[config.mk]
export PLATFORM = asap7
export DESIGN_NAME = beam_steer_sequencer
export DESIGN_NICKNAME = d
export VERILOG_FILES = /design/src/rtl/beam_steer_sequencer.sv
export SDC_FILE = /design/constraint.sdc
export NUM_CORES = 1
export LEC_CHECK = 0
export BUFFER_PORTS_ARGS = -buffer_cell BUFx2_ASAP7_75t_R
export CAP_MARGIN = 10
export CELL_PAD_IN_SITES_DETAIL_PLACEMENT = 0
export CELL_PAD_IN_SITES_GLOBAL_PLACEMENT = 1
export CORE_UTILIZATION = 47
export CORNER = TC
export DETAILED_ROUTE_END_ITERATION = 10
export MAX_ROUTING_LAYER = M5
export PLACE_DENSITY_LB_ADDON = 0.2
export SYNTH_ARGS = -nofsm -noshare
export SYNTH_HDL_FRONTEND = slang
export SYNTH_SLANG_ARGS = --single-unit
[constraint.sdc]
# times in ps, capacitances in fF
create_clock -name clk -period 465 [get_ports clk]
set_clock_uncertainty 15 [all_clocks]
set_input_delay 23.25 -clock clk [delete_from_list [all_inputs] [get_ports clk]]
set_output_delay 23.25 -clock clk [all_outputs]
set_load 1 [all_outputs]
[src/rtl/beam_steer_sequencer.sv]
// Steering-delay sequencer: sweeps the mic grid, reads ROM delays and
// writes clipped tap indices into the shadow delay file, then commits.
module beam_steer_sequencer #(
   parameter int NUM_ROWS  = 5,
   parameter int NUM_COLS  = 5,
   parameter int TAP_SHIFT = 3,
   parameter int TAP_MAX   = 31
) (
   input  logic       clk,
   input  logic       rst,
   input  logic       req_valid,
   output logic       req_ready,
   input  logic [7:0] angle_hori,
   input  logic [7:0] angle_vert,
   output logic       rom_rd_en,
   output logic [8:0] rom_addr_hori,
   output logic [8:0] rom_addr_vert,
   input  logic [7:0] rom_q_hori,
   input  logic [7:0] rom_q_vert,
   output logic       dly_wr_en,
   output logic [4:0] dly_wr_idx,
   output logic [4:0] dly_wr_data,
   output logic       commit,
   output logic       busy,
   output logic       done,
   output logic       sat_flag
);

   localparam int N = NUM_ROWS * NUM_COLS;
   localparam logic [2:0] LAST_COL = 3'(NUM_COLS - 1);
   localparam logic [2:0] LAST_ROW = 3'(NUM_ROWS - 1);
   localparam logic [4:0] LAST_MIC = 5'(N - 1);

   typedef enum logic [1:0] {IDLE, SWEEP, DRAIN, COMMIT} state_t;

   state_t     state, state_d;
   logic [2:0] row, row_d, col, col_d;
   logic [4:0] mic, mic_d;
   logic [7:0] ang_h, ang_h_d, ang_v, ang_v_d;
   logic       ready_q, rd_d, sat_d;
   logic [8:0] addr_h_d, addr_v_d;
   logic [8:0] sum, tap;
   logic       tap_ovf;

   // Negative angles mirror the grid position so the wavefront runs backwards.
   function automatic logic [8:0] form_addr(input logic [7:0] ang,
                                            input logic [2:0] pos,
                                            input logic [2:0] last);
      logic [7:0] mag;
      logic [5:0] a;
      logic [2:0] p;
      mag = ang[7] ? (~ang + 8'd1) : ang;
      a   = (mag > 8'd63) ? 6'd63 : mag[5:0];
      p   = ang[7] ? (last - pos) : pos;
      return {p, a};
   endfunction

   assign req_ready = ready_q & ~rst;

   // ROM data arrives with the write slot, so the tap is formed from it here.
   assign sum     = {1'b0, rom_q_hori} + {1'b0, rom_q_vert};
   assign tap     = sum >> TAP_SHIFT;
   assign tap_ovf = tap > 9'(TAP_MAX);
   assign dly_wr_data = !dly_wr_en ? 5'd0 :
                        tap_ovf    ? 5'(TAP_MAX) : tap[4:0];

   always_comb begin
      state_d  = state;
      row_d    = row;
      col_d    = col;
      mic_d    = mic;
      ang_h_d  = ang_h;
      ang_v_d  = ang_v;
      rd_d     = 1'b0;
      addr_h_d = '0;
      addr_v_d = '0;
      sat_d    = sat_flag | (dly_wr_en & tap_ovf);
      unique case (state)
         IDLE: begin
            if (req_valid && req_ready) begin
               state_d  = SWEEP;
               ang_h_d  = angle_hori;
               ang_v_d  = angle_vert;
               row_d    = '0;
               col_d    = '0;
               mic_d    = '0;
               sat_d    = 1'b0;
               rd_d     = 1'b1;
               addr_h_d = form_addr(angle_hori, 3'd0, LAST_COL);
               addr_v_d = form_addr(angle_vert, 3'd0, LAST_ROW);
            end
         end
         SWEEP: begin
            if (mic == LAST_MIC) begin
               state_d = DRAIN;
            end else begin
               mic_d = mic + 5'd1;
               if (col == LAST_COL) begin
                  col_d = '0;
                  row_d = row + 3'd1;
               end else begin
                  col_d = col + 3'd1;
               end
               rd_d     = 1'b1;
               addr_h_d = form_addr(ang_h, col_d, LAST_COL);
               addr_v_d = form_addr(ang_v, row_d, LAST_ROW);
            end
         end
         DRAIN:   state_d = COMMIT;
         COMMIT:  state_d = IDLE;
         default: state_d = IDLE;
      endcase
   end

   always_ff @(posedge clk) begin
      if (rst) begin
         state         <= IDLE;
         row           <= '0;
         col           <= '0;
         mic           <= '0;
         ang_h         <= '0;
         ang_v         <= '0;
         ready_q       <= 1'b1;
         busy          <= 1'b0;
         rom_rd_en     <= 1'b0;
         rom_addr_hori <= '0;
         rom_addr_vert <= '0;
         dly_wr_en     <= 1'b0;
         dly_wr_idx    <= '0;
         commit        <= 1'b0;
         done          <= 1'b0;
         sat_flag      <= 1'b0;
      end else begin
         state         <= state_d;
         row           <= row_d;
         col           <= col_d;
         mic           <= mic_d;
         ang_h         <= ang_h_d;
         ang_v         <= ang_v_d;
         ready_q       <= (state_d == IDLE);
         busy          <= (state_d != IDLE);
         rom_rd_en     <= rd_d;
         rom_addr_hori <= addr_h_d;
         rom_addr_vert <= addr_v_d;
         dly_wr_en     <= rom_rd_en;
         dly_wr_idx    <= rom_rd_en ? mic : 5'd0;
         commit        <= (state_d == COMMIT);
         done          <= (state_d == COMMIT);
         sat_flag      <= sat_d;
      end
   end

endmodule

# Yosys cells after proc, flatten, opt, wreduce, memory -nomap -nowiden
# Index checks and enable logic that the tools add are counted.
[word_totals]
reg_bits = 58
elab_cells = 97
[op_classes]
add_sub_neg = 10
muxes = 42
n_reduce_logical = 8
magnitude_cmp = 5
eq_ne = 8
n_bitwise = 9
[ops]
columns = ["operator", "count"]
rows = [
  ["$mux W3", 13],
  ["$mux W9", 4],
  ["$pmux W9 S2", 2],
  ["$add A8 B1 Y8 const B", 4],
  ["$gt A8 B6 Y1 const B", 4],
  ["$mux W8", 4],
  ["$not A8 Y8", 4],
  ["$mux W6", 4],
  ["$mux W5", 4],
  ["$pmux W3 S2", 2],
  ["$pmux W5 S2", 1],
  ["$add A8 B8 Y9", 1],
  ["$pmux W2 S4", 1],
  ["$add A3 B1 Y3 const B", 2],
  ["$eq A2 B2 Y1 const B", 3],
  ["$gt A6 B5 Y1 const B", 1],
  ["$sub A3 B3 Y3 const A", 2],
  ["$add A5 B1 Y5 const B", 1],
  ["$eq A5 B5 Y1 const B", 1],
  ["$logic_not A2 Y1", 2],
  ["$mux W1", 4],
  ["$mux W2", 2],
  ["$ne A2 B2 Y1 const B", 2],
  ["$reduce_bool A2 Y1", 2],
  ["10 further kinds", 12],
]

# Depth between registers and ports, before layout
# Gate-level depths: netlist of the first run.
[logic_depth]
word_depth = 8
depth_mapped = 7
ltp_nobuf = 5

# Worst setup path before layout of the first run
# OpenSTA, ideal clock, no wires.
[synth_path]
path_kind = "flip-flop to flip-flop"
startpoint = "reg state[1]"
endpoint = "reg ang_v[1]"
setup_time_ps = 20.1
stages_incl_launch_ff = 7
n_path_buf = 2
setup_slack_ps = 195.3
t_arrival_ps = 234.5
path_cell_list = "DFFHQNx1 > INVx3 > OR5x1 > BUFx6f > BUFx12f > NAND2x1 > OA211x2"
[synth_via]
elab_chain_cells = 2
[synth_lines]
columns = ["item", "line", "rtl"]
rows = [
  ["from (decl)", "36", "state_t state, state_d;"],
  ["from (signal assigned)", "134", "state <= state_d;"],
  ["$logic_not A2 Y1", "78", "unique case (state)"],
  ["$reduce_and A2 Y1 (no source line)", "n/a", ""],
  ["to (signal assigned)", "139", "ang_v <= ang_v_d;"],
  ["to (decl)", "39", "logic [7:0] ang_h, ang_h_d, ang_v, ang_v_d;"],
]
# Every way passes these cells.
# A chain may end at the register's enable or synchronous reset.

# Final worst setup path of the first run
[layout_path]
startpoint = "reg dly_wr_en"
endpoint = "out dly_wr_data[0]"
[layout_via]
elab_chain_cells = 1
[layout_lines]
columns = ["item", "line", "rtl"]
rows = [
  ["from (decl)", "20", "output logic dly_wr_en,"],
  ["from (signal assigned)", "145", "dly_wr_en <= rom_rd_en;"],
  ["$mux W5", "64", "assign dly_wr_data = !dly_wr_en ? 5'd0 :"],
  ["to (decl)", "22", "output logic [4:0] dly_wr_data,"],
]
# Every way passes these cells.

==> impl_metrics.yaml, run 1 <==
synthesis:
  synth_compound_area_frac: 0.247
  async_flop_share: 0
  synth_xor_area_frac: 0.0756
  ys.flop_type: "DFFHQNx1"
  synth_nets: 424
  ys_warn_count: 1
  syn_inst: 389
  synthSimpleGateAreaFrac: 0.231
  yosys.area.top_type: "DFFHQNx1"
  synth_cell_type_count: 37
  netlist_area_sq_um: 48.8
  synth.avg_cell_area_sq_um: 0.125
  synth_top_cell_area_share: 0.346
  yosys-top-cells-area: "DFFHQNx1 35%, NAND2x1 6.5%, AO21x1 5.6%"
  synthAdderAreaFrac: 0.0108
  synth-seq-area-share: 0.346
  synth_comb_area_leader: "compound AO/OA/AOI/OAI gates"
  ys_seq_elements: 58
cells_and_area:
  fillers: 572
  layout_commonest_cell: "BUFx2"
  n_antenna_cell: 0
  mostFrequentLayoutCells: "115 x BUFx2, 58 x DFFHQNx1, 49 x INVx1, 36 x NAND2x1, 31 x AO21x1"
  syn_to_final_growth_pct: 19.4
  stdcell_count: 564
  finish.net_count: 520
  drive_gt1_frac: 0.476
run:
  drv_cap: 0
critical_path:
  setup.worst_path.start_class: "flop"
  path_max_fanout: 5
  path_cells: "INVx1, OA211x2, AOI21x1, OAI21x1, BUFx2"
  crit_family: "compound AO/OA/AOI/OAI gates"
  cp.arrival_ps: 287
  worstPathRequired_ps: 427
  crit_type: "flop to output port"
  critPathSlowestCell: "DFFHQNx1"
  worst-path-buf-inv: 2
  end_kind: "output port"
  critPathMaxStageDelay_ps: 79
place:
  io_buffers: 69
  place_inst: 513
  globalplace.congestion: 0.580
  hpwl_um: 660
  dp_slack_ps: 145
clock_tree:
  cts_setup_buffers: 0
  htreeDepth: 3
  cts_root_buffer: "BUFx2"
  cts_buffer_depth: 2
  clkSinkCount: 58
  post_cts_resized: 0
  cts_buffers: 9
  clkSlewWorstSetupHoldPaths_ps: 31
  clk_latency_ps: 62
  cts_tree: "done"
power_and_ir_drop:
  seq_power_share: 0.469
  p_int_w: 0.000257
  power_density_nw_per_um2: 6120
  ir_drop_mv: 2.08
  p_clk_frac: 0.296
  swShare: 0.279
  p_comb_frac: 0.236
  p_leak_nw: 50.9
  switchingPower_w: 0.0000996
sta:
  hold_ws_ps: 6.71
  max_slew.worst_pin.slew_ps: 138
  setup_viol: 0
  setup_ws_ps: 140
  finalCritPeriodShare: 0.699
  tns_ps: 0
  max_slew_margin: 0.570
  period_needed_ps: 325
  rsz0062_at_grt: "false"
  slew_violations: 0
  hold_viol_final: 0
  fmax_mhz: 3080
grt:
  top_usage_layer: "M2"
  grt_pass1_vias: 3548
  grt_first_pass_wirelength_um: 1540
  grt_max_degree: 35
  grt_overflow: 0
  grtUsagem2: 0.164
  m3_usage: 0.163
  grtUsageTotal: 0.102
  use_m4: 0.0265
hold_path:
  hp-class: "primary input to flop"
drt:
  first_pass_iters: 2
  wire_per_inst_um: 1.63
  vias: 3571
  drc_errors: 0
  wirelength_um: 920
  viasPerCell: 6.33
  drt_iter0_markers: 77
  antenna_left: 0
floorplan:
  dieArea_sq_um: 149
  num_io_pins: 70
  start_util: 0.481
  placement_rows: 37
  core_area_sq_um: 101
  fp.dieH_um: 12.2
  die_w_um: 12.2
run_status:
  status: "finished, final reports clean"
## registers in the layout, indices dropped and copies added (netlist names), 2 cells and up
| name | flops |
|---|---|
| rom_addr_vert | 9 |
| state | 2 |
| rom_addr_hori | 9 |
| row | 3 |
| ang_v | 8 |
| col | 3 |
| mic | 5 |
| ang_h | 8 |
| dly_wr_idx | 5 |
## cells in the mapped netlist (all sizes together) (8+ instances only)
library cell / instances
NAND2: 37
OR2: 13
NOR2: 14
AND3: 16
XNOR2: 15
OR3: 15
BUF: 21
DFFHQN: 58
OAI21: 10
AND2: 20
AO21: 31
OA21: 14
OA211: 23
AOI21: 9
INV: 52
XOR2: 8
## per-layer routing
layer | wire (um) | part of all wire
M2 | 369 | 0.40
M3 | 458 | 0.50
M4 | 56 | 0.061
M5 | 36 | 0.039
M6 | 0 | 0
M7 | 0 | 0
## through the flow
stage	utilization	power [W]	instance area, sq um
floorplan	-	0.000237	48.8
global placement	0.534	0.000253	54.2
detailed placement	0.534	0.000253	54.2
CTS	0.574	0.000358	58.2
global route	0.574	0.000368	58.3
finish	0.574	0.000356	58.3
## power by group through the flow
stage | combinational [W] | sequential (W) | clock [W]
floorplan | 0.0000672 | 0.000169 | 0
global placement | 0.0000791 | 0.000173 | 0
detailed placement | 0.0000795 | 0.000173 | 0
CTS | 0.0000844 | 0.000167 | 0.000107
global route | 0.0000888 | 0.000168 | 0.000111
finish | 0.0000841 | 0.000167 | 0.000105
## cells by family (layout without fill, tap and decap cells)
logic type	Yosys count	after routing
xor gates and xnor gates	23	23
AOI/OAI and AO/OA	106	106
and+or+nand+nor	125	125
adders and majority gates	4	4
DFF	58	58
buffers and inverters	73	174
## tightest hold or removal path, delay by kind of cell
| kind | cells | cell delay (ps) |
|---|---|---|
| compound gates | 1 | 17 |
| xor+xnor | 1 | 21 |
| buf+inv | 2 | 32 |
| simple gates | 1 | 8 |
## worst paths after layout
path,start,to,depth (start not counted),slack [ps]
worst max-delay path,dly_wr_en,dly_wr_data[0],5,140
worst max register to register,state[1],ang_h[0],5,142
worst min register to register,sat_flag,sat_flag,1,37
worst min-delay path,angle_hori[3],rom_addr_hori[3],5,7
## final cells by class
| class | count | area (sq um) | share of cell area |
|---|---|---|---|
| multi-input combinational | 258 | 27.5 | 0.473 |
| sequential | 58 | 16.9 | 0.290 |
| timing repair buffer | 106 | 7.76 | 0.133 |
| inverter | 52 | 2.33 | 0.0400 |
| tap | 74 | 2.16 | 0.0370 |
| clock buffer | 16 | 1.56 | 0.0268 |
## timing repair
action / 4_1_cts / 5_1_grt
endpoints found under the setup margin: 0 / 0
hold buffers: 34 / 1
endpoints found under the hold margin: 33 / 1
Note: power is estimated with default switching activity, not from simulation.
==> run 2, diff against run 1 <==
Settings changed: CORE_UTILIZATION 47 to 44.
Clock period 465 ps to 325 ps, I/O delays scaled along.
==> impl_metrics.yaml, run 2 (synthesis gave the netlist of run 1 again) <==
drt:
  drt_iter0_markers: 90
  vias: 3688
  m2Wirelength_um: 382
  wl_m3_um: 435
  wirelength_um: 948
  viasPerCell: 6.34
  drc_errors: 0
  first_pass_iters: 3
  antenna_left: 0
  wl_m4_um: 75
  wire_per_inst_um: 1.63
grt:
  grtUsageTotal: 0.101
  grt_first_pass_wirelength_um: 1550
  grt_overflow: 0
  grt_max_degree: 29
  grt_pass1_vias: 3548
critical_path:
  timing.rr.start: "state[1]"
  critPathMaxStageDelay_ps: 67
  crit_type: "flop to output port"
  cp.arrival_ps: 270
  end_kind: "output port"
  reg2reg_to: "row[2]"
  setup.worst_path.start_class: "flop"
  cp_num_cells: 5
  crit_family: "compound AO/OA/AOI/OAI gates"
  worst-path-buf-inv: 2
  ff2ff_path_depth: 7
  path_cells: "INVx1, OA211x2, AOI21x1, OAI21x1, BUFx2"
  ff2ff_setup_slack_ps: 37
  path_max_fanout: 5
  worstPathRequired_ps: 294
  critPathSlowestCell: "DFFHQNx2"
floorplan:
  core_area_sq_um: 107
  num_io_pins: 70
  fp.dieH_um: 12.5
  placement_rows: 38
  die_w_um: 12.5
  start_util: 0.454
  dieArea_sq_um: 157
hold_path:
  hold_depth: 5
  hold_end: "rom_addr_vert[1]"
  hold_start: "angle_vert[7]"
  hp-class: "primary input to flop"
sta:
  slew_violations: 0
  hold_ws_ps: 4.07
  hold_viol_final: 0
  max_slew.worst_pin.slew_ps: 82.4
  finalCritPeriodShare: 0.926
  fmax_mhz: 3320
  period_needed_ps: 301
  tns_ps: 0
  setup_viol: 0
  rsz0062_at_grt: "false"
  max_slew_margin: 0.742
cells_and_area:
  finish.net_count: 536
  reg.largest.list: "rom_addr_hori: 9 flops, rom_addr_vert: 9 flops"
  layout_commonest_cell: "BUFx2"
  stdcell_count: 582
  syn_to_final_growth_pct: 23.5
  finish.instance_area_sq_um: 60.3
  drive_gt1_frac: 0.494
  mostFrequentLayoutCells: "119 x BUFx2, 57 x DFFHQNx1, 49 x INVx1, 36 x NAND2x1, 31 x AO21x1"
  n_antenna_cell: 0
power_and_ir_drop:
  ir_drop_mv: 3.53
  power.total_w: 0.000568
  seq_power_share: 0.415
  p_comb_frac: 0.225
  p_clk_frac: 0.360
  p_leak_nw: 54.3
  swShare: 0.273
  power_density_nw_per_um2: 9430
  switchingPower_w: 0.000155
  p_int_w: 0.000413
place:
  placed_cell_area_sq_um: 54.9
  place_inst: 523
  io_buffers: 69
  globalplace.congestion: 0.558
  hpwl_um: 706
run:
  drv_cap: 0
clock_tree:
  cts_root_buffer: "BUFx2"
  clkSlewWorstSetupHoldPaths_ps: 33
  htreeDepth: 3
  clk_latency_ps: 64
  cts_buffer_depth: 2
  cts_tree: "done"
  cts_buffers: 9
  clkSinkCount: 58
run_status:
  status: "finished, final reports clean"
run 2: cell types whose count changed in the layout (fill, tap and decap cells not counted), sizes merged:
cell  change
BUF      +13
INV       +3
run 2: repair_timing:
action,CTS,global route
resized for setup,1,0
setup buffers,0,2
setup endpoints to repair,4,4
endpoints found under the hold margin,41,6
hold buffers,36,5
run 2: cell type report:
cell class,instances,area [sq um]
Timing Repair Buffer,122,9.07
Tap cell,76,2.22
Inverter,52,2.33
Clock buffer,13,1.94
Multi-Input combinational cell,258,27.5
Sequential cell,58,16.9
Clock inverter,3,0.248
Fill cell,611,47.2
run 2: routing by layer:
| layer | track usage | share of wire |
|---|---|---|
| M7 | - | 0 |
| M6 | - | 0 |
| M5 | 0.0304 | 0.058 |
| M4 | 0.0258 | 0.079 |
| M3 | 0.147 | 0.46 |
| M2 | 0.178 | 0.40 |
run 2: worst max-delay path by stage:
stage	startpoint	endpoint	slack [ps]
6_report	dly_wr_en	dly_wr_data[3]	24
5_1_grt	dly_wr_en	dly_wr_data[3]	4
4_1_cts	dly_wr_en	dly_wr_data[2]	2
3_5_place_dp	mic[3]	rom_addr_vert[2]	55
3_3_place_gp	mic[3]	rom_addr_vert[2]	57
2_1_floorplan	state[1]	ang_v[1]	55
run 2: worst min-delay path, stage by stage:
cell,delay [ps]
BUFx2,15
BUFx2,26
AOI21x1,15
OAI21x1,8
AO32x1,19
run 2: power groups by stage:
stage	clock network, W	logic [W]	registers (W)
2_1_floorplan	0	0.0000962	0.000242
3_3_place_gp	0	0.000118	0.000246
3_5_place_dp	0	0.000119	0.000246
4_1_cts	0.000206	0.000126	0.000236
5_1_grt	0.000214	0.000135	0.000237
6_report	0.000205	0.000128	0.000236
run 2: per-stage QoR:
step | worst slack (ps) | utilization
floorplan | 55.3 | -
global placement | 56.7 | 0.511
detailed placement | 54.6 | 0.511
CTS | 2.39 | 0.556
global route | 4.19 | 0.561
finish | 23.9 | 0.561
